$ cat src/rtl/vga_controller_pkg.sv
// Shared VGA 640x480@60 timing constants for the controller and pixel-generation logic.
// Package vga_timing_pkg; the optional VGA_SYNC_ACTIVE_HIGH_EN macro is consumed by vga_controller.
package vga_timing_pkg;

    localparam int unsigned H_VISIBLE = 32'd640;
    localparam int unsigned H_FRONT   = 32'd16;
    localparam int unsigned H_SYNC    = 32'd96;
    localparam int unsigned H_BACK    = 32'd48;
    localparam int unsigned V_VISIBLE = 32'd480;
    localparam int unsigned V_FRONT   = 32'd10;
    localparam int unsigned V_SYNC    = 32'd2;
    localparam int unsigned V_BACK    = 32'd33;

    localparam int unsigned H_TOTAL   = H_VISIBLE + H_FRONT + H_SYNC + H_BACK;
    localparam int unsigned V_TOTAL   = V_VISIBLE + V_FRONT + V_SYNC + V_BACK;

    localparam int unsigned CNT_W     = 32'd10;
    localparam int unsigned MAX_TOTAL = 32'd1 << CNT_W;

endpackage

$ cat src/rtl/vga_controller_if.sv
// Timing bundle from vga_controller to downstream pixel-generation logic.
interface vga_controller_if;
    import vga_timing_pkg::CNT_W;

    logic             h_sync;
    logic             v_sync;
    logic             display_enable;
    logic [CNT_W-1:0] x_count;
    logic [CNT_W-1:0] y_count;
    logic             frame_end;

    modport master (output h_sync, v_sync, display_enable, x_count, y_count, frame_end);
    modport slave  (input  h_sync, v_sync, display_enable, x_count, y_count, frame_end);

endinterface

$ cat src/rtl/vga_controller_axis_counter.sv
// Wrapping axis counter (0..TERMINAL) with count enable and a same-cycle wrap pulse.
module vga_axis_counter
    import vga_timing_pkg::*;
#(
    parameter int unsigned TERMINAL = H_TOTAL - 32'd1
) (
    input  logic             clk,
    input  logic             i_rst_n,
    input  logic             i_en,
    output logic [CNT_W-1:0] o_count,
    output logic             o_wrap
);

    localparam logic [CNT_W-1:0] TERM = CNT_W'(TERMINAL);

    logic [CNT_W-1:0] r_count;
    logic             w_at_term;

    assign w_at_term = (r_count == TERM);
    assign o_wrap    = i_en & w_at_term;
    assign o_count   = r_count;

    // Count register: reset wins, then wrap at terminal, else increment when enabled.
    always_ff @(posedge clk) begin
        if (!i_rst_n) begin
            r_count <= '0;
        end else if (i_en) begin
            if (w_at_term) begin
                r_count <= '0;
            end else begin
                r_count <= r_count + CNT_W'(1);
            end
        end
    end

endmodule

$ cat src/rtl/vga_controller.sv
// VGA timing generator: chained x/y counters plus zero-latency sync/enable decode.
// Define VGA_SYNC_ACTIVE_HIGH_EN for active-high syncs (idle/reset level 0).
module vga_controller #(
    parameter int unsigned H_VISIBLE = vga_timing_pkg::H_VISIBLE,
    parameter int unsigned H_FRONT   = vga_timing_pkg::H_FRONT,
    parameter int unsigned H_SYNC    = vga_timing_pkg::H_SYNC,
    parameter int unsigned H_BACK    = vga_timing_pkg::H_BACK,
    parameter int unsigned V_VISIBLE = vga_timing_pkg::V_VISIBLE,
    parameter int unsigned V_FRONT   = vga_timing_pkg::V_FRONT,
    parameter int unsigned V_SYNC    = vga_timing_pkg::V_SYNC,
    parameter int unsigned V_BACK    = vga_timing_pkg::V_BACK
) (
    input  logic              clk,
    input  logic              reset,
    vga_controller_if.master  vga
);
    import vga_timing_pkg::CNT_W;
    import vga_timing_pkg::MAX_TOTAL;

    localparam int unsigned H_SPAN = H_VISIBLE + H_FRONT + H_SYNC + H_BACK;
    localparam int unsigned V_SPAN = V_VISIBLE + V_FRONT + V_SYNC + V_BACK;

    localparam logic [CNT_W-1:0] X_VIS    = CNT_W'(H_VISIBLE);
    localparam logic [CNT_W-1:0] Y_VIS    = CNT_W'(V_VISIBLE);
    localparam logic [CNT_W-1:0] HS_FIRST = CNT_W'(H_VISIBLE + H_FRONT);
    localparam logic [CNT_W-1:0] HS_LAST  = CNT_W'(H_VISIBLE + H_FRONT + H_SYNC - 32'd1);
    localparam logic [CNT_W-1:0] VS_FIRST = CNT_W'(V_VISIBLE + V_FRONT);
    localparam logic [CNT_W-1:0] VS_LAST  = CNT_W'(V_VISIBLE + V_FRONT + V_SYNC - 32'd1);

    // Totals must fit the 10-bit counters.
    if ((H_SPAN > MAX_TOTAL) || (V_SPAN > MAX_TOTAL)) begin : g_cfg_error
        $error("vga_controller: H_TOTAL and V_TOTAL must not exceed 1024");
    end

    logic [CNT_W-1:0] w_x;
    logic [CNT_W-1:0] w_y;
    logic             w_h_wrap;
    logic             w_v_wrap;
    logic             w_h_active;
    logic             w_v_active;

    vga_axis_counter #(.TERMINAL(H_SPAN - 32'd1)) u_h_counter (
        .clk     (clk),
        .i_rst_n (reset),
        .i_en    (1'b1),
        .o_count (w_x),
        .o_wrap  (w_h_wrap)
    );

    vga_axis_counter #(.TERMINAL(V_SPAN - 32'd1)) u_v_counter (
        .clk     (clk),
        .i_rst_n (reset),
        .i_en    (w_h_wrap),
        .o_count (w_y),
        .o_wrap  (w_v_wrap)
    );

    assign w_h_active = (w_x >= HS_FIRST) && (w_x <= HS_LAST);
    assign w_v_active = (w_y >= VS_FIRST) && (w_y <= VS_LAST);

`ifdef VGA_SYNC_ACTIVE_HIGH_EN
    assign vga.h_sync = w_h_active;
    assign vga.v_sync = w_v_active;
`else
    assign vga.h_sync = ~w_h_active;
    assign vga.v_sync = ~w_v_active;
`endif

    assign vga.display_enable = (w_x < X_VIS) && (w_y < Y_VIS);
    assign vga.x_count        = w_x;
    assign vga.y_count        = w_y;
    assign vga.frame_end      = w_v_wrap;

endmodule

$ cat src/flat_wrapper.sv
// flat-port wrapper written by rule: the top's interface ports become plain ports
module vga_controller_flat import vga_timing_pkg::CNT_W; import vga_timing_pkg::MAX_TOTAL;
#(
    parameter int unsigned H_VISIBLE = vga_timing_pkg::H_VISIBLE,
    parameter int unsigned H_FRONT   = vga_timing_pkg::H_FRONT,
    parameter int unsigned H_SYNC    = vga_timing_pkg::H_SYNC,
    parameter int unsigned H_BACK    = vga_timing_pkg::H_BACK,
    parameter int unsigned V_VISIBLE = vga_timing_pkg::V_VISIBLE,
    parameter int unsigned V_FRONT   = vga_timing_pkg::V_FRONT,
    parameter int unsigned V_SYNC    = vga_timing_pkg::V_SYNC,
    parameter int unsigned V_BACK    = vga_timing_pkg::V_BACK
)
  (clk, reset, vga_h_sync, vga_v_sync, vga_display_enable, vga_x_count, vga_y_count, vga_frame_end);
  vga_controller_if vga_i ();
  input  logic clk;
  input  logic reset;
  output wire logic [$bits(vga_i.h_sync)-1:0] vga_h_sync;
  output wire logic [$bits(vga_i.v_sync)-1:0] vga_v_sync;
  output wire logic [$bits(vga_i.display_enable)-1:0] vga_display_enable;
  output wire logic [$bits(vga_i.x_count)-1:0] vga_x_count;
  output wire logic [$bits(vga_i.y_count)-1:0] vga_y_count;
  output wire logic [$bits(vga_i.frame_end)-1:0] vga_frame_end;
  assign vga_h_sync = vga_i.h_sync;
  assign vga_v_sync = vga_i.v_sync;
  assign vga_display_enable = vga_i.display_enable;
  assign vga_x_count = vga_i.x_count;
  assign vga_y_count = vga_i.y_count;
  assign vga_frame_end = vga_i.frame_end;
  vga_controller #(.H_VISIBLE(H_VISIBLE), .H_FRONT(H_FRONT), .H_SYNC(H_SYNC), .H_BACK(H_BACK), .V_VISIBLE(V_VISIBLE), .V_FRONT(V_FRONT), .V_SYNC(V_SYNC), .V_BACK(V_BACK)) u_core (.clk(clk), .reset(reset), .vga(vga_i));
endmodule
$ cat config.mk
export PLATFORM = asap7
export DESIGN_NAME = vga_controller_flat
export DESIGN_NICKNAME = d
export VERILOG_FILES = /design/src/rtl/vga_controller_pkg.sv /design/src/rtl/vga_controller_if.sv /design/src/rtl/vga_controller_axis_counter.sv /design/src/rtl/vga_controller.sv /design/src/flat_wrapper.sv
export SDC_FILE = /design/constraint.sdc
export NUM_CORES = 1
export LEC_CHECK = 0
export BUFFER_PORTS_ARGS = -buffer_cell BUFx4_ASAP7_75t_R
export CAP_MARGIN = 10
export CORE_MARGIN = 1
export CORE_UTILIZATION = 35
export CORNER = TC
export DETAILED_ROUTE_END_ITERATION = 10
export PLACE_DENSITY = 0.6
export SETUP_SLACK_MARGIN = 40.0
export SLEW_MARGIN = 20
export SYNTH_ARGS = -nofsm -noshare
export SYNTH_HDL_FRONTEND = slang
export SYNTH_SLANG_ARGS = --single-unit
$ cat constraint.sdc
# times in ps, capacitances in fF
create_clock -name clk -period 283 [get_ports clk]
set_input_delay 70.75 -clock clk [delete_from_list [all_inputs] [get_ports clk]]
set_output_delay 70.75 -clock clk [all_outputs]
set_load 1 [all_outputs]
; Word level (Yosys, flattened, before mapping)
; Index checks and enable logic that the tools add are counted.
[totals]
reg_bits = 20
out_inout_bits = 24
input_bits = 2
[op_classes]
n_bitwise = 4
mux = 1
add_sub_neg = 2
n_eq_ne = 2
reduce_logical = 4
n_lt_le_gt_ge = 6
[ops]
columns = cell, n
row1 = "adder 10 x 1 -> 10 bit, second input constant", 2
row2 = "equality test 10 bit, second input constant", 2
row3 = "greater-or-equal comparator 10 bit, second input constant", 1
row4 = "greater-or-equal comparator 10 x 9 -> 1 bit, second input constant", 1
row5 = "less-or-equal comparator 10 bit, second input constant", 1
row6 = "less-or-equal comparator 10 x 9 -> 1 bit, second input constant", 1
row7 = "less-than comparator 10 bit, second input constant", 1
row8 = "less-than comparator 10 x 9 -> 1 bit, second input constant", 1
row9 = 2-to-1 mux 10 bit, 1
row10 = logical AND 1 bit, 3
row11 = NOT 1 bit, 3
row12 = OR reduction 2 bit, 1
row13 = bitwise AND 1 bit, 1

; Depth between registers and ports, before layout
; Gate-level depths: netlist of the first run.
[depth]
ltp_word = 3
depth_mapped = 6
mapped_depth_nobuf = 4

; Hierarchy
; Synthesis of the first run repeated with hierarchy kept, for this count alone.
[hier_totals]
hier_cells = 128
area_unflattened_um2 = 15.965
[modules_own_cells]
columns = module, instances, area_per_inst_um2, cells_per_inst, seq_area_each_um2
row1 = vga_axis_counter (u_core.u_v_counter), 1, 8.004, 58, 2.916
row2 = vga_axis_counter (u_core.u_h_counter), 1, 6.853, 55, 2.916
row3 = vga_controller, 1, 1.108, 15, 0.000

; Worst setup path after synthesis of the first run
; Ideal clock, no wire load.
[synth_timing]
path_type = reg-to-output
from = register u_core.u_h_counter.r_count[3] (netlist: u_core.u_h_counter.o_count[3])
to = output port vga_frame_end
slack_ps = -11.9
t_required_ps = 212.2
arrival_ps = 224.1
path_stages_with_launch = 6
n_path_buf = 2
path_cell_list = DFFHQNx1 -> OR5x1 -> BUFx3 -> OR4x2 -> BUFx6f -> NOR3x1
[synth_between]
elab_chain_len = 2
[synth_lines]
columns = item, line
row1 = from (decl), vga_controller_axis_counter.sv:16  ; logic [CNT_W-1:0] r_count;
row2 = from (signal assigned), vga_controller_axis_counter.sv:31  ; r_count <= r_count + CNT_W'(1);
row3 = equality test 10 bit, vga_controller_axis_counter.sv:19  ; assign w_at_term = (r_count == TERM);
row4 = bitwise AND 1 bit, vga_controller_axis_counter.sv:20  ; assign o_wrap = i_en & w_at_term;
row5 = to (decl), flat_wrapper.sv:22  ; output wire logic [$bits(vga_i.frame_end)-1:0] vga_frame_end;
; No other way between the ends.

; Worst setup path after layout of the first run
; Same ends and word-level chain as after synthesis.

==> metrics.md, run 1 <==
| Metric | Value |
|---|---|
| PwrDens | 5960 nW/um^2 |
| Vias in the first global route | between 1000 and 1500 |
| Worst slew pin tran | between 60 and 70 ps |
| Via count | ~1300 |
| Post-DP Area | 20.3 um^2 |
| Diode count | 0 |
| DP Wirelength | 248 um |
| Max_cap viols | 0 |
| Clock share of power | 30.8% |
| Routed wire per std cell | 1.47 um |
| PortBufs | 25 |
| Gate count after technology mapping | 128 |
| P_sw | 0.0327 mW |
| Die W | 8.71 um |
| DRC violations left | 0 |
| WP data required | 212 ps |
| Total power | 0.143 mW |
| P&R area growth vs syn | 52.2% |
| CP cell instances | OR5x1 -> OR4x2 -> NOR3x1 -> BUFx4f |
| Setup slack after layout | -34.9 ps |
| Largest net degree at the start of global routing | 16 |
| Post-synthesis average cell area | 0.123 um^2 |
| Tcrit/Tclk final | 112% |
| Sequential share of the synthesized area | around 37% |
| Vias/cell | 5.60 |
| RSZ-0062 raised after global routing | true |
| P_leak | 31.0 nW |
| Type of the worst setup path | flip-flop to primary output |
| Tot GR Track Use | 5.49% |
| Post-detailed-routing wire length | roughly 350 um |
| Most common cell in the netlist | INVx1 |
| Gr ovfl total | 0 |
| Final core area utilization | 55.8% |
| Crit path largest cell delay | just under 60 ps |
| CP Launch Type | flip-flop |
| Post-synth ARST share | 0% |
| Total CTS buffers | 3 |
| Clock skew | 3.92 ps |
| WP data arrival | ~250 ps |
| Clock-pin slew on the worst setup and hold paths | 36 ps |
| Tmin final | 318 ps |
| CP max FO | 2 |
| Share of post-route cells with drive strength above 1 | 52.7% |
| Synth area leaders | DFFHQNx1 37%, AND3x1 6.1%, INVx1 6.1% |
| CP Capture Type | primary output |
| Final net count | roughly 190 |
| Largest area contributor in the netlist | DFFHQNx1 |
| Post-route M2 wirelength | between 100 and 150 um |
| Gpl congestion | 0.497 |
| Yosys top cell area share | ~37% |
| Die ar. | 75.9 um^2 |
| Place WS | 9.89 ps |
| Ys flop type | DFFHQNx1 |
| Die height | 8.71 um |
| Finished Cell Area | 24.0 um^2 |
| DR pass1 iterations | 2 |
| Finish-stage setup viols | 5 |
| Ports | 26 |
| Pins over their slew limit | 0 |
| Warnings from Yosys | 1 |
| Hold buffer count at CTS | 0 |
| Synthesis-stage register bit count | 20 |
| Total negative slack | -71.2 ps |
| Top post-synthesis cells by count | 22 x INVx1, 20 x DFFHQNx1, 11 x AND3x1 |
| DRT iter0 DRCs | 32 |
| H-tree lvl count | 1 |
| Root Buffer | BUFx2 |
| Internal power | between 0.1 and 0.15 mW |
| Length of routed M3 wiring | 175 um |
| Clock sink total | 20 |
| Final ANT Viol Nets | 0 |
| Row count | 24 |
| Failing checks | setup timing |
| Status | finished, violations left |
| Sw Share | 22.9% |
| Rel. slew slack | 81.2% |
| Mapped Area | 15.8 um^2 |
| Synth Net Count | 130 |
| M4 wire len | 22 um |
| Final hold vios | 0 |
| Seq pwr share | just under 60% |
| Combinational Power Share | 9.9% |
| Worst vdd ir | 1.60 mV |
| Fmax | 3150 MHz |
| Longest Clk Path Bufs | 2 |
| First-pass GRT wire length | about 540 um |
| Placeable Area | 43.0 um^2 |
| Min-Delay Path Class | primary input to flip-flop |
| Synth unique cells | 24 |
| Initial core utilization | 36.7% |
| CTS tree | done |
| Clock latency on the worst-skew pair | between 40 and 50 ps |
| Crit path max-delay cell type | DFFHQNx1 |
==> kinds of logic (layout without fill, tap and decap cells) <==
family / Yosys count / after routing / synth area share (%)
AND/OR/NAND/NOR: 60 / 60 / 36.5
flip-flops: 20 / 20 / 37.0
XOR/XNOR: 5 / 5 / 5.18
AO/OA/AOI/OAI: 15 / 15 / 11.8
buffers and inverters: 28 / 88 / 9.52
==> layout make-up <==
cell class | count | area [um^2]
Fill cell | 233 | 19.0
Multi-Input combinational cell | 80 | 8.66
Timing Repair Buffer | 62 | 6.65
Sequential cell | 20 | 5.83
Tap cell | 48 | 1.40
Inverter | 22 | 1.14
Clock buffer | 4 | 0.335
==> metrics by stage <==
stage,hold WS (ps),instances
finish,55.0,236
global route,52.5,236
CTS,53.9,225
detailed placement,74.1,208
global placement,75.0,208
floorplan,64.1,128
==> registers in the layout, summed over array words and instances, names as in the netlist <==
name	flops
u_core.u_h_counter.o_count	10
u_core.u_v_counter.o_count	10
==> critical path, delay by kind of cell, from the launching register on <==
family	cells	cell delay [ps]
DFF	1	59
and+or+nand+nor	3	120
buffers and inverters	1	20
==> final timing paths <==
path | endpoint | cells past startpoint | slack, ps | from
worst max-delay path | vga_frame_end | 4 | -35 | u_core.u_h_counter.o_count[3]
worst min-delay path | u_core.u_v_counter.o_count[5] | 2 | 55 | reset
worst max register to register | u_core.u_v_counter.o_count[9] | 7 | -0.4 | u_core.u_v_counter.o_count[2]
worst min register to register | u_core.u_v_counter.o_count[8] | 2 | 76 | u_core.u_v_counter.o_count[8]
==> power groups by stage <==
stage / Combinational, mW / Clock, mW / Sequential (mW)
6_report: 0.0142 / 0.0441 / 0.0847
5_1_grt: 0.0149 / 0.0466 / 0.0847
4_1_cts: 0.0100 / 0.0443 / 0.0847
3_5_place_dp: 0.00952 / 0 / 0.0886
3_3_place_gp: 0.00952 / 0 / 0.0886
2_1_floorplan: 0.00511 / 0 / 0.0890
==> routing by layer <==
metal / vias to the layer above / share of wire (%) / GRT usage (%)
M6: 0 / 0 / 0
M4: 19 / 6.3 / 1.77
M7: - / 0 / 0
M2: 688 / 40 / 12.1
M5: 0 / 2.9 / 1.74
M3: 60 / 50 / 11.0
M1: 555 / - / -
==> placed cells by master (no fill, tap or decap), types with 3 or more instances in the layout <==
cell and instances:
BUFx4 16, NAND2x1 6, OAI21x1 8, OR2x2 7
AO21x1 3, BUFx4f 7, AND2x2 5, INVx1 15
BUFx2 3, INVx2 4, OR4x1 6, OR3x1 8
BUFx3 26, BUFx6f 14, XNOR2x2 3, DFFHQNx1 20
AND5x1 3, AND3x1 11, OR5x1 4
==> what timing repair did <==
action | 4_1_cts | 5_1_grt
gates resized for setup | 19 | 26
setup buffers | 13 | 11
pin swaps | 12 | 9
setup endpoints to repair | 23 | 30
(Power assumes the default switching activity.)
==> run 2, diff against run 1 <==
--- a/config.mk
+++ b/config.mk
@@ -11,4 +11,5 @@
 export CORE_UTILIZATION = 35
 export CORNER = TC
+export CTS_CLUSTER_SIZE = 12
 export DETAILED_ROUTE_END_ITERATION = 10
 export PLACE_DENSITY = 0.6
==> constraint.sdc (replaced) <==
# times in ps, capacitances in fF
create_clock -name clk -period 283 [get_ports clk]
set_input_delay 28.3 -clock clk [delete_from_list [all_inputs] [get_ports clk]]
set_output_delay 28.3 -clock clk [all_outputs]
set_load 1 [all_outputs]
==> run 2 against run 1 <==
Against the previous run:
- the flow now finishes without violations
- routed wire length fell by 3.2%
- design area is 7.7% lower
- worst hold slack worse by 40 ps
- setup slack better by 44 ps
- non-clock buffer count fell by 9
- via count fell by 0.45%
- cell count down 4.2%
- count of clock-buffer cells in the layout down 1
- global-route usage rose by 0.16 points
- register-to-register slack gained 14 ps
- die area did not move
- sequential cell count unchanged
- largest power group unchanged
==> metrics.md, run 2 (synthesized netlist as in run 1, its figures left out) <==
| Metric | Value |
|---|---|
| Status | complete, no violations |
| Gr ovfl total | 0 |
| Ports | 26 |
| Clock sink total | 20 |
| Die W | roughly 8.7 um |
| Final net count | 182 |
| Clock-pin slew on the worst setup and hold paths | approximately 34 ps |
| Via count | roughly 1300 |
| M4 Usage GRT | 1.77% |
| Largest net degree at the start of global routing | 16 |
| Type of the worst setup path | flip-flop to primary output |
| Vias/cell | 5.82 |
| Clock skew | 4.14 ps |
| Crit path max-delay cell type | DFFHQNx1 |
| Worst setup path endpoint | vga_frame_end |
| CP Capture Type | primary output |
| M3 usage | 11.2% |
| Clock latency on the worst-skew pair | 46 ps |
| Finish-stage setup viols | 0 |
| Commonest non-fill, non-tap cell in the layout | BUFx3 |
| RR Endpoint | u_core.u_v_counter.o_count[7] |
| FF-to-FF path depth | 5 |
| Routed wire per std cell | 1.49 um |
| Vias in the first global route | 1308 |
| Final ANT Viol Nets | 0 |
| Longest Clk Path Bufs | 2 |
| CTS tree | done |
| WP data required | 255 ps |
| P_leak | 26.3 nW |
| Min-Delay Path Class | primary input to flip-flop |
| Pins over their slew limit | 0 |
| FF-to-FF Start | u_core.u_h_counter.o_count[3] |
| Layout fillers | 250 |
| Row count | 24 |
| Tot GR Track Use | ~5.7% |
| M4 wire len | 22 um |
| CP cell instances | OR5x1 -> OR4x2 -> NOR3x1 -> BUFx4f |
| Non-filler cells, final | 226 |
| Rel. slew slack | approximately 86% |
| First-pass GRT wire length | 562 um |
| Worst vdd ir | 1.47 mV |
| PortBufs | 25 |
| HP Start | reset |
| WP data arrival | about 250 ps |
| Dpl cells | 208 |
| Share of post-route cells with drive strength above 1 | just under 50% |
| DRT iter0 DRCs | 66 |
| Crit path largest cell delay | 59 ps |
| Post-detailed-routing wire length | 336 um |
| Total negative slack | 0 ps |
| Place WS | roughly 13 ps |
| Total CTS buffers | 3 |
| Gpl congestion | around 0.51 |
| CP Launch Type | flip-flop |
| Die height | roughly 8.7 um |
| Fmax | 3650 MHz |
| Setup slack after layout | 8.71 ps |
| Hold slack | about 15 ps |
| Diode count | 0 |
| P&R area growth vs syn | 40.6% |
| R2R Setup Slk | 13 ps |
| CP max FO | 2 |
| Length of routed M3 wiring | 166 um |
| Worst Setup SP | u_core.u_h_counter.o_count[3] |
| Initial core utilization | 36.7% |
| Die ar. | 75.9 um^2 |
| RSZ-0062 raised after global routing | true |
| Post-route M2 wirelength | 135 um |
| Tcrit/Tclk final | a little over nine tenths |
| DP Wirelength | 250 um |
| M2 GRT Util | 12.4% |
| DRC violations left | 0 |
| Busiest grt layer | M2 |
| Final hold vios | 0 |
| Most frequent cells in the layout | 27 x BUFx3, 21 x BUFx4, 20 x INVx1, 19 x DFFHQNx1, 11 x AND3x1 |
| Worst slew pin tran | approximately 45 ps |
| PwrDens | 5880 nW/um^2 |
| Max_cap viols | 0 |
| Placeable Area | 43.0 um^2 |
| H-tree lvl count | 1 |
| Tmin final | 274 ps |
| DR pass1 iterations | 2 |
| Root Buffer | BUFx2 |
-- run 2: power breakdown --
group	switching [mW]	internal, mW
sequential	0.000497	0.0842
combinational	0.00429	0.00565
clock	0.0246	0.0111
-- run 2: area by class of cell --
| type | count | area [um^2] | area share (%) |
|---|---|---|---|
| flip-flops and latches | 20 | 5.85 | 26.4 |
| inverters | 22 | 0.991 | 4.47 |
| well taps | 48 | 1.40 | 6.31 |
| clock buffers | 3 | 0.219 | 0.986 |
| repair buffers | 53 | 5.12 | 23.1 |
| multi-input cells | 80 | 8.60 | 38.8 |
-- run 2: layer usage --
| metal | up-vias | part of all wire (%) |
|---|---|---|
| M5 | 0 | 3.0 |
| M6 | 0 | 0 |
| M1 | 534 | - |
| M3 | 62 | 49 |
| M4 | 18 | 6.5 |
| M2 | 702 | 40 |
| M7 | - | 0 |
-- run 2: worst min-delay path by stage --
| stage | end | cells past startpoint | slack, ps |
|---|---|---|---|
| floorplan | u_core.u_v_counter.o_count[8] | 2 | 35 |
| global placement | u_core.u_v_counter.o_count[5] | 2 | 69 |
| detailed placement | u_core.u_v_counter.o_count[5] | 2 | 69 |
| CTS | u_core.u_v_counter.o_count[5] | 2 | 13 |
| global route | u_core.u_v_counter.o_count[5] | 2 | 12 |
| finish | u_core.u_h_counter.o_count[4] | 2 | 15 |
-- run 2: worst max-delay path, delay by kind of cell, from the launching register on --
kind | cells | cell delay, ps
buffers and inverters | 1 | 20
and+or+nand+nor | 3 | 121
DFF | 1 | 59
-- run 2: through the flow --
step | cell area (um^2) | util [%] | total power, mW
6_report | 22.2 | 51.5 | 0.130
5_1_grt | 22.2 | 51.5 | 0.134
4_1_cts | 21.8 | 50.7 | 0.131
3_5_place_dp | 20.3 | 47.2 | 0.0981
3_3_place_gp | 20.3 | 47.2 | 0.0980
2_1_floorplan | 15.8 | - | 0.0941
-- run 2: what timing repair did --
action                                  in CTS  in global routing
setup buffers                               13                  2
hold endpoints to repair                     0                  0
resized for setup                            9                  3
pin swaps                                    9                  5
hold buffers                                 0                  0
endpoints found under the setup margin      18                 21
==> run 3, diff against run 2 <==
SYNTH_HIERARCHICAL = 1   (was default)
SYNTH_MINIMUM_KEEP_SIZE = 0   (was default)
==> run 3 against run 2 <==
Against the previous run:
- the run now ends with setup timing unresolved
- register-to-register slack lost 46 ps
- routed wire length shrank 3.3%
- clock skew is 0.91 ps higher
- maximum frequency fell by 19%
- non-clock buffer count up 7
- core utilization rose by 2.8 points
- area after synthesis grew 1.2%
- largest power group unchanged
==> metrics.md, run 3 <==
| Metric | Value |
|---|---|
| P&R area growth vs syn | 47.8% |
| Worst Setup SP | u_core/u_h_counter/o_count[7] |
| Share of post-route cells with drive strength above 1 | 53.1% |
| Crit path max-delay cell type | DFFHQNx1 |
| Tmin final | 338 ps |
| Rel. slew slack | roughly four fifths |
| Tot GR Track Use | 5.65% |
| Tcrit/Tclk final | 119% |
| Top post-synthesis cells by count | 27 x INVx1, 20 x DFFHQNx1, 9 x AND3x1, 9 x OR3x1 |
| CP max FO | 3 |
| Longest Clk Path Bufs | 2 |
| Min-Delay Path Class | primary input to flip-flop |
| Routed wire per std cell | 1.35 um |
| Pins over their slew limit | 0 |
| PortBufs | 25 |
| Commonest non-fill, non-tap cell in the layout | BUFx3 |
| DRC violations left | 0 |
| Final ANT Viol Nets | 0 |
| Ports | 26 |
| CP most frequent cell | INVx2 |
| WP data arrival | 310 ps |
| Post-route M2 wirelength | between 100 and 150 um |
| Setup slack after layout | -55.0 ps |
| Diode count | 0 |
| Fmax | between 2000 and 3000 MHz |
| Mapped Area | 16.0 um^2 |
| Row count | 24 |
| CP Launch Type | flip-flop |
| Largest net degree at the start of global routing | 16 |
| Failing checks | setup timing |
| Vias/cell | around 5.5 |
| Gate count after technology mapping | 128 |
| Die height | 8.75 um |
| Clock latency on the worst-skew pair | 49 ps |
| Synthesis-stage register bit count | 20 |
| WHS Path Cells | 2 |
| Most common cell in the netlist | INVx1 |
| Die ar. | approximately 77 um^2 |
| Synth area leaders | DFFHQNx1 37%, INVx1 7.4%, XNOR2x1 6.6% |
| Length of routed M3 wiring | 159 um |
| Post-synth ARST share | 0% |
| Via count | 1318 |
| DRT iter0 DRCs | 3 |
| Most frequent cells in the layout | 31 x BUFx3, 21 x BUFx4, 20 x INVx1, 20 x DFFHQNx1 |
| Clock skew | 5.05 ps |
| Warnings from Yosys | 35 |
| M4 wire len | ~22 um |
| RR Endpoint | u_core/u_v_counter/o_count[0] |
| Hold EP | u_core/u_h_counter/o_count[2] |
| FF-to-FF Start | u_core/u_h_counter/o_count[7] |
| Total power | around 0.13 mW |
| Crit path largest cell delay | 65 ps |
| Vias in the first global route | 1295 |
| P_leak | 30.3 nW |
| Yosys top cell area share | a little over a third |
| Max_cap viols | 0 |
| FF-to-FF path depth | 10 |
| Ys flop type | DFFHQNx1 |
| CP cell instances | INVx2 -> OR5x1 -> OR4x1 -> INVx2 -> AND3x1 -> AND5x2 -> BUFx6f |
| RSZ-0062 raised after global routing | true |
| CP Capture Type | primary output |
| Post-synthesis average cell area | 0.125 um^2 |
| Final net count | just under 200 |
| PwrDens | 5670 nW/um^2 |
| Placeable Area | about 43 um^2 |
| H-tree lvl count | 1 |
| Clock-pin slew on the worst setup and hold paths | 38 ps |
| Die W | 8.75 um |
| Type of the worst setup path | flip-flop to primary output |
| Status | finished, violations left |
| HP Start | reset |
| DP Wirelength | 234 um |
| Finish-stage setup viols | 11 |
| R2R Setup Slk | -32 ps |
| CTS tree | done |
| Gpl congestion | around 0.5 |
| Sequential share of the synthesized area | 36.5% |
| Gr ovfl total | 0 |
| Synth unique cells | 26 |
| Total CTS buffers | 3 |
| Post-detailed-routing wire length | between 300 and 400 um |
| Final hold vios | 0 |
| Clock sink total | 20 |
| Final core area utilization | 54.4% |
| First-pass GRT wire length | 561 um |
| Largest area contributor in the netlist | DFFHQNx1 |
| DR pass1 iterations | 2 |
| Worst slew pin tran | between 60 and 70 ps |
| Worst vdd ir | 1.51 mV |
| Root Buffer | BUFx2 |
| Initial core utilization | 36.8% |
| WP data required | roughly 250 ps |
run 3: cell count changes after synthesis, moves of 3 or more:
cell,previous run,this run
AND2x4,0,4
AND5x1,3,0
BUFx2,3,0
INVx1,22,27
NAND2x1,6,3
OR2x2,8,4
XNOR2x1,1,6
run 3: layer usage:
| layer | vias up | share of wire (%) | track usage [%] |
|---|---|---|---|
| M1 | 538 | - | - |
| M2 | 712 | 40 | 12.1 |
| M3 | 51 | 49 | 11.3 |
| M4 | 17 | 6.8 | 2.52 |
| M5 | 0 | 3.4 | 1.52 |
| M6 | 0 | 0 | 0 |
| M7 | - | 0 | 0 |
run 3: where the power goes:
| group | internal [mW] | total, mW | switching, mW |
|---|---|---|---|
| Combinational | 0.00479 | 0.00920 | 0.00439 |
| Sequential | 0.0840 | 0.0845 | 0.000470 |
| Clock | 0.0125 | 0.0401 | 0.0276 |
run 3: what timing repair did:
item                                    in CTS  in global routing
endpoints found under the setup margin      15                 17
resized for setup                           10                  5
pin swaps                                   13                  5
setup buffers                               15                  5
cloned                                       0                  0
hold buffers                                 0                  0
run 3: through the flow:
stage / worst slack (ps) / hold slack, ps / instance area [um^2] / cells / setup TNS (ps)
2_1_floorplan: -25.3 / 30.2 / 16.1 / 130 / -158
3_3_place_gp: -7.84 / 69.4 / 21.1 / 216 / -32.6
3_5_place_dp: -13.3 / 69.7 / 21.1 / 216 / -58.9
4_1_cts: -57.8 / 8.87 / 23.0 / 235 / -178
5_1_grt: -66.0 / 6.99 / 23.6 / 240 / -385
6_report: -55.0 / 9.98 / 23.6 / 240 / -282
run 3: final cells by class:
class | instances | area, um^2
clock buffer | 3 | 0.219
clock inverter | 1 | 0.0729
fill | 247 | 19.8
inverter | 29 | 1.43
multi-input combinational | 76 | 8.57
sequential | 20 | 5.83
tap | 48 | 1.40
tie | 3 | 0.131
timing repair buffer | 60 | 5.93
run 3: cell families (layout without fill, tap and decap cells):
kind of cell	Yosys count	in the layout	synth area share, %
xor gates and xnor gates	10	10	10.6
DFF	20	20	36.5
AOI/OAI and AO/OA	12	12	8.22
buffers and inverters	31	93	9.59
and+or+nand+nor	54	54	34.8
other	1	3	0.274
run 3: worst max-delay path, delay by kind of cell (launching register included):
kind	cells	cell delay, ps
buffers and inverters	3	42
DFF	1	65
and+or+nand+nor	4	154
run 3: worst max-delay path by stage:
stage | end | slack (ps) | depth (start not counted)
after CTS | vga_frame_end | -58 | 7
final | vga_frame_end | -55 | 7
after detailed placement | u_core/u_v_counter/o_count[5] | -13 | 8
after floorplan | u_core/u_v_counter/o_count[5] | -25 | 8
after global placement | u_core/u_v_counter/o_count[5] | -8 | 8
after global routing | vga_frame_end | -66 | 7
